## src/rtl/dut_intf.sv

```systemverilog
// Purpose : byte FIFO feeding a mod-256 summing engine, with a small cfg register file.
// Latency : a packet whose bytes are already buffered shows its result L+1 edges after len is accepted.
// Backpressure: din_rdy drops when the FIFO is full; len_rdy drops while busy, paused or holding a result.
//
// Ports:
//   CLK, RST_N (asynchronous, active-high despite the name)
//   din_*  : byte push into the FIFO            len_*  : packet length command
//   dout_* : summed result, held until popped   cfg_*  : register read/write (read data registered)
module dut_intf #(
    parameter int FIFO_DEPTH = 8
) (
    input  logic        CLK,
    input  logic        RST_N,
    input  logic [7:0]  din_value,
    input  logic        din_en,
    output logic        din_rdy,
    input  logic        dout_en,
    output logic [7:0]  dout_value,
    output logic        dout_rdy,
    input  logic [7:0]  len_value,
    input  logic        len_en,
    output logic        len_rdy,
    input  logic [7:0]  cfg_address,
    input  logic [31:0] cfg_data_in,
    input  logic        cfg_op,
    input  logic        cfg_en,
    output logic [31:0] cfg_data_out,
    output logic        cfg_rdy
);

    localparam int         AW      = (FIFO_DEPTH > 1) ? $clog2(FIFO_DEPTH) : 1;
    localparam logic [3:0] DEPTH_C = 4'(FIFO_DEPTH);

    logic [7:0]    mem_q [FIFO_DEPTH];
    logic [AW-1:0] wr_ptr_q, wr_ptr_d, rd_ptr_q, rd_ptr_d;
    logic [3:0]    cnt_q, cnt_d;
    logic          live_q;
    logic          busy_q, busy_d;
    logic [7:0]    rem_q, rem_d;
    logic [7:0]    acc_q, acc_d;
    // Finished sum waiting one edge before it is published on dout.
    logic          pend_q, pend_d;
    logic [7:0]    pend_sum_q, pend_sum_d;
    logic          dout_rdy_q, dout_rdy_d;
    logic [7:0]    dout_value_q, dout_value_d;
    logic          enable_q, enable_d;
    logic [31:0]   pkt_q, pkt_d;
    logic [31:0]   scratch_q, scratch_d;
    logic [31:0]   rdata_q, rdata_d;

    logic          cfg_wr, cfg_rd, flush, push, len_acc, eng_pop, dout_pop;
    logic [7:0]    head;
    logic [31:0]   rdata;

    // Every rdy stays low until the first edge after reset is released.
    assign din_rdy      = live_q && (cnt_q < DEPTH_C);
    assign len_rdy      = live_q && enable_q && !busy_q && !dout_rdy_q;
    assign cfg_rdy      = live_q;
    assign dout_rdy     = dout_rdy_q;
    assign dout_value   = dout_value_q;
    assign cfg_data_out = rdata_q;

    assign cfg_wr   = cfg_en && cfg_op && live_q;
    assign cfg_rd   = cfg_en && !cfg_op && live_q;
    assign flush    = cfg_wr && (cfg_address == 8'h00) && cfg_data_in[1];
    assign push     = din_en && din_rdy && !flush;
    assign len_acc  = len_en && len_rdy && !flush && (len_value != 8'd0);
    assign eng_pop  = busy_q && enable_q && (cnt_q != 4'd0);
    assign dout_pop = dout_en && dout_rdy_q;
    assign head     = mem_q[rd_ptr_q];

    always_comb begin
        rdata = 32'h0;
        case (cfg_address)
            8'h00:   rdata = {31'h0, enable_q};
            8'h01:   rdata = {16'h0, rem_q, 2'b00, dout_rdy_q, busy_q, cnt_q};
            8'h02:   rdata = pkt_q;
            8'h03:   rdata = scratch_q;
            default: rdata = 32'h0;
        endcase
    end

    always_comb begin
        wr_ptr_d     = wr_ptr_q;
        rd_ptr_d     = rd_ptr_q;
        busy_d       = busy_q;
        rem_d        = rem_q;
        acc_d        = acc_q;
        pend_d       = 1'b0;
        pend_sum_d   = pend_sum_q;
        dout_rdy_d   = dout_rdy_q;
        dout_value_d = dout_value_q;
        enable_d     = enable_q;
        pkt_d        = pkt_q;
        scratch_d    = scratch_q;
        rdata_d      = rdata_q;

        if (push) wr_ptr_d = wr_ptr_q + 1'b1;
        cnt_d = cnt_q + {3'b000, push} - {3'b000, eng_pop};

        if (eng_pop) begin
            rd_ptr_d = rd_ptr_q + 1'b1;
            acc_d    = acc_q + head;
            rem_d    = rem_q - 8'd1;
            if (rem_q == 8'd1) begin
                busy_d     = 1'b0;
                pend_d     = 1'b1;
                pend_sum_d = acc_q + head;
            end
        end

        // len_acc implies !busy, so it never collides with an engine pop.
        if (len_acc) begin
            busy_d = 1'b1;
            rem_d  = len_value;
            acc_d  = 8'd0;
        end

        if (pend_q) begin
            dout_rdy_d   = 1'b1;
            dout_value_d = pend_sum_q;
        end
        if (dout_pop) begin
            dout_rdy_d = 1'b0;
            pkt_d      = pkt_q + 32'd1;
        end

        // Register writes come after the pop so a PKT_COUNT clear wins.
        if (cfg_wr) begin
            case (cfg_address)
                8'h00:   enable_d  = cfg_data_in[0];
                8'h02:   pkt_d     = 32'h0;
                8'h03:   scratch_d = cfg_data_in;
                default: ;
            endcase
        end

        if (flush) begin
            wr_ptr_d   = '0;
            rd_ptr_d   = '0;
            cnt_d      = 4'd0;
            busy_d     = 1'b0;
            rem_d      = 8'd0;
            acc_d      = 8'd0;
            pend_d     = 1'b0;
            dout_rdy_d = 1'b0;
        end

        if (cfg_rd) rdata_d = rdata;
    end

    always_ff @(posedge CLK or posedge RST_N) begin
        if (RST_N) begin
            live_q       <= 1'b0;
            wr_ptr_q     <= '0;
            rd_ptr_q     <= '0;
            cnt_q        <= 4'd0;
            busy_q       <= 1'b0;
            rem_q        <= 8'd0;
            acc_q        <= 8'd0;
            pend_q       <= 1'b0;
            pend_sum_q   <= 8'd0;
            dout_rdy_q   <= 1'b0;
            dout_value_q <= 8'd0;
            enable_q     <= 1'b1;
            pkt_q        <= 32'h0;
            scratch_q    <= 32'h0;
            rdata_q      <= 32'h0;
        end else begin
            live_q       <= 1'b1;
            wr_ptr_q     <= wr_ptr_d;
            rd_ptr_q     <= rd_ptr_d;
            cnt_q        <= cnt_d;
            busy_q       <= busy_d;
            rem_q        <= rem_d;
            acc_q        <= acc_d;
            pend_q       <= pend_d;
            pend_sum_q   <= pend_sum_d;
            dout_rdy_q   <= dout_rdy_d;
            dout_value_q <= dout_value_d;
            enable_q     <= enable_d;
            pkt_q        <= pkt_d;
            scratch_q    <= scratch_d;
            rdata_q      <= rdata_d;
        end
    end

    // Storage needs no reset; the pointers and count define what is valid.
    always_ff @(posedge CLK) begin
        if (push) mem_q[wr_ptr_q] <= din_value;
    end

endmodule

```

## config.mk

```make
export PLATFORM = asap7
export DESIGN_NAME = dut_intf
export DESIGN_NICKNAME = d
export VERILOG_FILES = /design/src/rtl/dut_intf.sv
export SDC_FILE = /design/constraint.sdc
export NUM_CORES = 1
export LEC_CHECK = 0
export ABC_AREA = 1
export BUFFER_PORTS_ARGS = -buffer_cell BUFx2_ASAP7_75t_R
export CAP_MARGIN = 20
export CELL_PAD_IN_SITES_DETAIL_PLACEMENT = 1
export CELL_PAD_IN_SITES_GLOBAL_PLACEMENT = 2
export CORE_UTILIZATION = 40
export CORNER = TC
export DETAILED_ROUTE_END_ITERATION = 7
export PLACE_DENSITY_LB_ADDON = 0.12
export SLEW_MARGIN = 20
export SYNTH_ARGS = -nofsm -noshare
export SYNTH_HDL_FRONTEND = slang
export SYNTH_SLANG_ARGS = --single-unit
```

## constraint.sdc

```tcl
# times in ps, capacitances in fF
create_clock -name CLK -period 1110 [get_ports CLK]
set_clock_uncertainty 5 [all_clocks]
set_input_delay 55.5 -clock CLK [delete_from_list [all_inputs] [get_ports CLK]]
set_output_delay 55.5 -clock CLK [all_outputs]
set_load 0.5 [all_outputs]
```

## Word-level counts from Yosys, hierarchy flattened

Memory sizes are Yosys's and may differ from the RTL's.
Cells that the tools add are included.

| operators by class | value |
|---|---|
| $add $sub $neg | 7 |
| magnitude comparators | 1 |
| eq/ne operators | 4 |
| muxes and demuxes | 27 |
| reductions and logical operators | 34 |

Operators by type and width:

| operator | count |
|---|---|
| $pmux 32 s4 | 1 |
| $mux 32 | 3 |
| $mux 8 | 6 |
| $add 32x1->32 const B | 1 |
| $logic_and 1x1->1 | 18 |
| $eq 8x1->1 const B | 2 |
| $eq 8x2->1 const B | 2 |
| $mux 1 | 12 |
| $mux 3 | 4 |
| $reduce_bool 3->1 | 3 |
| $add 8x8->8 | 1 |
| $logic_not 8->1 | 1 |
| $reduce_and 2->1 | 4 |
| $reduce_bool 8->1 | 1 |
| $sub 8x1->8 const B | 1 |
| $add 3x1->3 const B | 2 |
| $add 4x1->4 | 1 |
| $logic_not 1->1 | 4 |
| $lt 4x4->1 const B | 1 |
| $mux 4 | 1 |
| $reduce_bool 2->1 | 2 |
| $reduce_bool 4->1 | 1 |
| $sub 4x1->4 | 1 |

| word-level totals | value |
|---|---|
| flip-flop bits (word level) | 143 |
| RAM bits | 64 |
| input bits | 63 |
| output and inout port bits | 44 |
| logic and storage cells | 89 |
| memories | 1 |

Memory list:

| name | words | bits a word | rd ports | clocked after Yosys merged registers in | write ports | RTL line | source |
|---|---|---|---|---|---|---|---|
| mem_q | 8 | 8 | 1 | 0 | 1 | 34 | `logic [7:0] mem_q [FIFO_DEPTH];` |

## Depth between registers and ports, before layout

Gate-level depths: netlist of the first run.

| depth | value |
|---|---|
| word-level depth | 9 |
| gate-level depth with buffers | 16 |
| depth with buffers taken out | 13 |

## Least setup slack after synthesis of the first run

Ideal clock, no wire load.

| path | value |
|---|---|
| path type | flip-flop to flip-flop |
| start | register rd_ptr_q[0] |
| end | register acc_q[6] |
| library setup time | 28.0 ps |
| arrival | 351.0 ps |
| required time | 1077.0 ps |
| slack | 726.0 ps |
| stages on the path, launching flop included | 17 |
| path buffers | 3 |
| period minus slack after synthesis | 384.0 ps |
| cell sequence | DFFASRHQNx1 BUFx4f INVx2 BUFx4f BUFx6f NOR2x1 OAI21x1 AOI21x1 NOR2x1 FAx1 INVx1 NOR3x1 NAND2x1 NOR2x1 OAI21x1 NAND2x1 OAI21x1 |

| on the way | value |
|---|---|
| word-level cells in the longest chain between the ends | 5 |

RTL lines:

| what | RTL line | source |
|---|---|---|
| from (decl) | 35 | `logic [AW-1:0] wr_ptr_q, wr_ptr_d, rd_ptr_q, rd_ptr_d;` |
| from (signal assigned) | 172 | `rd_ptr_q <= rd_ptr_d;` |
| $mem_v2 8x8 | -- |  |
| $add 8x8->8 | 103 | `acc_d = acc_q + head;` |
| $mux 8 | 101 | `if (eng_pop) begin` |
| $mux 8 | 113 | `if (len_acc) begin` |
| $mux 8 | 138 | `if (flush) begin` |
| to (signal assigned) | 160 | `acc_q <= 8'd0;` |
| to (signal assigned) | 176 | `acc_q <= acc_d;` |
| to (decl) | 40 | `logic [7:0] acc_q, acc_d;` |

No other way between the ends. The select of a mux whose other input is x is not followed.
A chain may end at the register's enable or synchronous reset.

## Worst setup path in the final report of the first run

Ends and elaborated chain as after synthesis.

==> out/qor.csv, run 1 <==
metric,value,unit
status,"finished, final reports clean",
drtIter0Drc,287,
required,1182,ps
yosysSeqAreaShare,41.2,%
synth_top_area_share,30.7,%
setup.worst_path.start,rd_ptr_q[0],
ios,107,
detail-route-antenna-nets,0,
route.detailed.drc,0,
drv_cap,0,
place_ws,508,ps
slew_headroom,16.4,%
critPathTopFamily,simple AND/OR/NAND/NOR gates,
synth_area_leader_cell,DFFASRHQNx1,
combPwrFrac,51.6,%
antennaDiodeCount,0,
finalCritPeriodShare,56.3,%
viasPerCell,6.98,
fin_util,47.1,%
dp_cells,1710,
vias,13000,
worst_pin_slew,267,ps
drv_slew,0,
holdWs,10.9,ps
avgSynthCellArea,0.129,um2
max-vdd-ir-drop,1.66,mV
clk_pin_slew,15,ps
synth.most_common_cell,INVx1,
insertion_delay,101,ps
synth_cell_type_count,43,
grt_pass1_wl,6.81,mm
intPower,601,uW
htree_levels,1,
power_density,5240,nW/um2
synth_area,177,um2
drive_above_1_share,23.4,%
fp.dieW,23.0,um
die_area,530,um2
worstPathArrival,697,ps
cts.path.max_buffers,3,
wl_m3,1.93,mm
port_buffers,106,
syn_to_final_growth,16.1,%
crit_path_end_kind,flop,
post_drt_wl_per_cell,2.36,um
grt_max_degree,96,
setup_slack,485,ps
m4_usage,1.80,%
instances_no_fill,1866,
use_m3,18.1,%
max_stage_delay,137,ps
drtPass1Iterations,4,
ys_seq_elements,207,
crit_buf_inv,3,
r2r-end,acc_q[6],
synth_flop_cell,DFFASRHQNx1,
routed-wl-m4,283,um
rows,77,
rsz0062_at_grt,false,
fmax,1600,MHz
hold_viol_final,0,
cts.repair.resized,0,
gr-usage-all-layers,10.0,%
path_cells,BUFx3 > INVx2 > NOR2x1 > NAND2x1 > NAND2x1 > NOR2x1 > OAI21x1 > NAND2x1 > NOR2x1 > AOI21x1 > INVx1 > OAI21x1 > NAND2x1 > OAI21x1,
async_flop_share,69.1,%
top_usage_layer,M2,
tns,0,ps
synth_cells,1366,
wl_m2,2.09,mm
cp-start-kind,flop,
die_y,23.0,um
worstSetupPathType,flop to flop,
critPathMaxFanout,52,
r2r_cells,14,
crit_end,acc_q[6],
nets,1757,
yosys_warnings,1,
gr-usage-m2,27.6,%
start_util,40.6,%
yosys-top-cells-area,"DFFASRHQNx1 (31%), DFFHQNx1 (11%), NOR2x1 (7.6%)",
cts_buffers,27,
routabilityCongestion,0.549,
seq_power_share,30.7,%
cts_tree,built,
grt_pass1_vias,12100,
reg2reg_setup_slack,485,ps
cts_sinks,207,
finalSetupViolations,0,
cp.depth,14,
crit_path_frequent_cell,NAND2x1,
reg2reg_from,rd_ptr_q[0],
core,436,um2
hp-start,cfg_data_in[1],
swShare,44.0,%
drt-total-wl,4.40,mm
hp-class,primary input to flop,
synthTopCellsByCount,"INVx1 (228), NOR2x1 (153), DFFASRHQNx1 (143), NAND2x1 (129), AO21x1 (104)",
overflow,0,
leakage,0.151,uW
cp_slowest_cell,INVx2,
dp_hpwl,3.09,mm
clockRootBuffer,BUFx4,
clock_power_share,17.6,%
final_period_minus_worst_setup_slack,625,ps
power_switching,473,uW
[worst register-to-register path: stages, from the launching register on]
cell         delay [ps]
DFFASRHQNx1          55
BUFx3                65
INVx2               168
NOR2x1               96
NAND2x1              44
NAND2x1              16
NOR2x1               15
OAI21x1              15
NAND2x1              22
NOR2x1               23
AOI21x1              21
INVx1                13
OAI21x1              14
NAND2x1              15
OAI21x1              14
[state kept, by name (all words and copies together), names as in the netlist]
| signal | flops |
|---|---|
| pend_q | 1 |
| enable_q | 1 |
| cfg_data_out | 32 |
| dout_value | 8 |
| dout_rdy | 1 |
| cfg_rdy | 1 |
| pkt_q | 32 |
| busy_q | 1 |
| scratch_q | 32 |
| cnt_q | 4 |
| rd_ptr_q | 3 |
| rem_q | 8 |
| mem_q | 64 |
| wr_ptr_q | 3 |
| acc_q | 8 |
| pend_sum_q | 8 |
[worst min path at each step]
stage / depth (start not counted) / slack (ps) / to
after floorplan: 1 / 46 / mem_q[1][7]
after global placement: 1 / 50 / mem_q[1][1]
after detailed placement: 1 / 51 / mem_q[1][1]
after CTS: 4 / 0.2 / enable_q
after global routing: 4 / 2 / scratch_q[1]
final: 4 / 11 / scratch_q[1]
[stage by stage]
stage,power (uW),instance area (um2)
3_3_place_gp,878,190
2_1_floorplan,819,183
5_1_grt,1120,205
4_1_cts,1080,205
3_5_place_dp,885,190
6_report,1070,205
[cells in the final DEF, fill, tap and decap left out, drive strengths merged]
cell type / count
AO22: 1
DFFHQN: 64
AND2: 33
OR3: 17
AOI211: 2
NAND3: 22
OR2: 1
AND3: 65
OA211: 2
OR4: 5
XNOR2: 1
AO32: 34
INV: 241
AND5: 2
AOI21: 85
AND4: 9
OA21: 51
OAI21: 82
AO21: 104
NOR3: 3
AOI221: 1
TIEHI: 144
NOR2: 156
XOR2: 10
OA22: 13
OAI22: 8
OR5: 3
BUF: 266
NAND2: 136
FA: 2
DFFASRHQN: 143
AOI22: 6
[metal layers]
layer	share of wire (%)	vias to the layer above
M1	-	4955
M4	6.4	86
M6	0	0
M5	2.0	0
M3	44	536
M2	48	7441
M7	0	-
[final cells by class]
cell class              count  area [um2]
clock buffers              42        6.20
clock inverters             7       0.496
fillers                  3001         230
inverters                 234        10.4
multi-input cells         854        87.3
flip-flops and latches    207        72.9
well taps                 154        4.49
tie cells                 144        6.30
repair buffers            224        17.0
[power groups by stage]
stage	logic, uW	clock network (uW)	registers [uW]
2_1_floorplan	492	0	327
3_3_place_gp	543	0	335
3_5_place_dp	550	0	336
4_1_cts	556	193	331
5_1_grt	587	201	335
6_report	554	190	330
[cell families (layout without fill, tap and decap cells)]
kind of cell	count (synthesis)	in the layout	synth area share, %
AO/OA/AOI/OAI	389	389	24.1
XOR/XNOR	11	11	0.999
adder cells (fa/ha/maj)	2	2	0.231
buffers and inverters	304	507	9.31
flip-flops	207	207	41.2
other	1	144	0.0248
AND/OR/NAND/NOR	452	452	24.1
[timing repair]
item,in CTS,in global routing
setup buffers,0,0
hold endpoints to repair,157,6
setup endpoints to repair,0,0
hold buffers,104,2
No activity file was read; power rests on OpenSTA's default activity.
==> run 2: changes to the inputs <==
Settings changed: ABC_AREA 1 to 0.
Clock period 1110 ps to 580 ps, I/O delays scaled along.
==> run 2 against run 1 <==
Against the previous run:
- fmax is 21% higher
- critical path type unchanged
- die area is 13% lower
- critical path depth is 4 lower
- sequential power is 23% higher
==> out/qor.csv, run 2 <==
metric,value,unit,change
status,"finished, final reports clean",,unchanged
worstPathArrival,588,ps,was 697 ps
cp-start-kind,flop,,unchanged
cts_setup_buffers,0,,unchanged
worst_pin_slew,238,ps,was 267 ps
critPathMaxFanout,6,,was 52
final_period_minus_worst_setup_slack,516,ps,was 625 ps
synth_cells,1072,,was 1366
routed-wl-m4,235,um,was 283 um
synth.most_common_cell,DFFASRHQNx1,,was INVx1
synth_area_leader_cell,DFFASRHQNx1,,unchanged
core,372,um2,was 436 um2
rsz0062_at_grt,false,,unchanged
largest_reg_flops,64,,unchanged
grt_pass1_wl,5.47,mm,was 6.81 mm
drt-total-wl,3.48,mm,was 4.40 mm
yosysSeqAreaShare,48.2,%,was 41.2%
ys_seq_elements,207,,unchanged
viasPerCell,6.67,,was 6.98
overflow,0,,unchanged
yosys-top-cells-area,"DFFASRHQNx1 (36%), DFFHQNx1 (12%), NAND2x1 (7.2%)",,"was DFFASRHQNx1 (31%), DFFHQNx1 (11%), NOR2x1 (7.6%)"
synth_area,151,um2,was 177 um2
leakage,0.161,uW,was 0.151 uW
slew_headroom,25.7,%,was 16.4%
ios,107,,unchanged
synth_flop_cell,DFFASRHQNx1,,unchanged
avgSynthCellArea,0.141,um2,was 0.129 um2
antennaDiodeCount,0,,unchanged
die_y,21.4,um,was 23.0 um
drtPass1Iterations,4,,unchanged
power_density,5080,nW/um2,was 5240 nW/um2
clockRootBuffer,BUFx4,,unchanged
port_buffers,106,,unchanged
fp.dieW,21.4,um,was 23.0 um
finalSetupViolations,0,,unchanged
wl_m2,1.54,mm,was 2.09 mm
clk_pin_slew,16,ps,was 15 ps
final_common_cell,BUFx2,,was INVx1
layout_common_cells,"BUFx2 (312), TIEHIx1 (144), DFFASRHQNx1 (143), NAND2x1 (124), INVx1 (105)",,"was INVx1 (229), BUFx2 (220), NOR2x1 (153), TIEHIx1 (144), DFFASRHQNx1 (143)"
vias,11100,,was 13000
drv_cap,0,,unchanged
htree_levels,1,,unchanged
required,652,ps,was 1182 ps
regMostFlops,mem_q,,unchanged
drv_slew,0,,unchanged
hold_viol_final,0,,unchanged
nets,1567,,was 1757
cts_hold_repair.buffers,195,,was 104
drive_above_1_share,40.3,%,was 23.4%
cts.path.max_buffers,3,,unchanged
synth_cell_type_count,33,,was 43
drtIter0Drc,282,,was 287
cts_buffers,27,,unchanged
grt_pass1_vias,10800,,was 12100
cts.repair.resized,0,,unchanged
grt_max_degree,60,,was 96
insertion_delay,100,ps,was 101 ps
fmax,1940,MHz,was 1600 MHz
route.detailed.drc,0,,unchanged
detail-route-antenna-nets,0,,unchanged
synthTopCellsByCount,"DFFASRHQNx1 (143), NAND2x1 (124), INVx1 (106), AO21x1 (94), NOR2x1 (83)",,"was INVx1 (228), NOR2x1 (153), DFFASRHQNx1 (143), NAND2x1 (129), AO21x1 (104)"
post_drt_wl_per_cell,2.09,um,was 2.36 um
hp-class,primary input to flop,,unchanged
synth_top_area_share,35.8,%,was 30.7%
fillers,2598,,was 3001
routabilityCongestion,0.551,,was 0.549
cts_sinks,207,,unchanged
syn_to_final_growth,24.5,%,was 16.1%
gr-usage-all-layers,9.11,%,was 10.0%
die_area,460,um2,was 530 um2
finalPower,957,uW,was 1070 uW
rows,71,,was 77
yosys_warnings,1,,unchanged
finalCritPeriodShare,88.9,%,was 56.3%
dp_hpwl,2.30,mm,was 3.09 mm
max-vdd-ir-drop,1.62,mV,was 1.66 mV
worstSetupPathType,flop to flop,,unchanged
wl_m3,1.61,mm,was 1.93 mm
tns,0,ps,unchanged
crit_path_end_kind,flop,,unchanged
cts_tree,built,,unchanged
async_flop_share,69.1,%,unchanged
start_util,40.7,%,was 40.6%
[run 2: cell count changes after synthesis, moves of 34 or more]
cell     before  now
OAI21x1      82    9
INVx1       228  106
AOI21x1      85   21
OA211x2       2   56
NOR2x1      153   83
OR2x2         1   35
[run 2: worst paths after layout]
path	startpoint	endpoint	slack [ps]	cells after the start
worst max-delay path	pkt_q[1]	pkt_q[30]	64	10
min in group asynchronous	RST_N	pend_sum_q[5]	16	6
worst min register to register	cfg_data_out[30]	cfg_data_out[30]	52	1
worst min-delay path	cfg_en	enable_q	6	4
max in group asynchronous	RST_N	pkt_q[10]	428	7
worst max register to register	pkt_q[1]	pkt_q[30]	64	10
[run 2: cell type report]
type | instances | area, um2 | share of cell area [%]
sequential | 207 | 72.9 | 38.7
multi-input combinational | 698 | 69.4 | 36.8
timing repair buffer | 318 | 23.6 | 12.5
clock buffer | 47 | 7.26 | 3.85
tie | 144 | 6.30 | 3.34
inverter | 106 | 4.68 | 2.48
tap | 142 | 4.14 | 2.20
clock inverter | 2 | 0.146 | 0.0774
[run 2: logic make-up (layout without fill, tap and decap cells)]
logic type	count (synthesis)	count (layout)	share of synthesized area [%]
DFF	207	207	48.2
xor gates and xnor gates	31	31	3.29
other	1	144	0.0289
adders and majority gates	8	8	0.790
buffers and inverters	166	473	5.96
and+or+nand+nor	398	398	23.4
AOI/OAI and AO/OA	261	261	18.3
[run 2: critical path: stages, from the launching register on]
cell	delay [ps]
DFFASRHQNx1	74
OR4x1	43
OR3x1	38
OR2x2	33
OR3x1	39
OR5x1	65
OR2x2	36
OR3x2	46
OR4x1	54
XOR2x2	40
AND2x2	19
[run 2: where the power goes]
| part | switching, uW | leakage [uW] | internal [uW] |
|---|---|---|---|
| registers | 24.5 | 0.0384 | 380 |
| clock network | 158 | 0.00986 | 235 |
| logic | 68.7 | 0.113 | 89.7 |
| total | 251 | 0.161 | 705 |
[run 2: routing by layer]
layer  global-route usage (%)  share of wire [%]  vias up
M3                       18.0                 46      412
M4                       1.78                6.8       80
M1                          -                  -     4309
M7                          0                  0        -
M2                       23.1                 44     6302
M6                          0                  0        0
M5                       1.69                2.5        0
[run 2: stage by stage]
step / utilization (%) / cell area (um2) / hold WS [ps] / instances / worst slack [ps]
floorplan: - / 158 / 20.6 / 1215 / 2.01
global placement: 44.7 / 166 / 48.5 / 1414 / 81.0
detailed placement: 44.7 / 166 / 48.2 / 1414 / 73.5
CTS: 50.5 / 188 / 0.238 / 1658 / 66.6
global route: 50.7 / 188 / 0.411 / 1664 / 54.3
finish: 50.7 / 188 / 6.20 / 1664 / 64.2
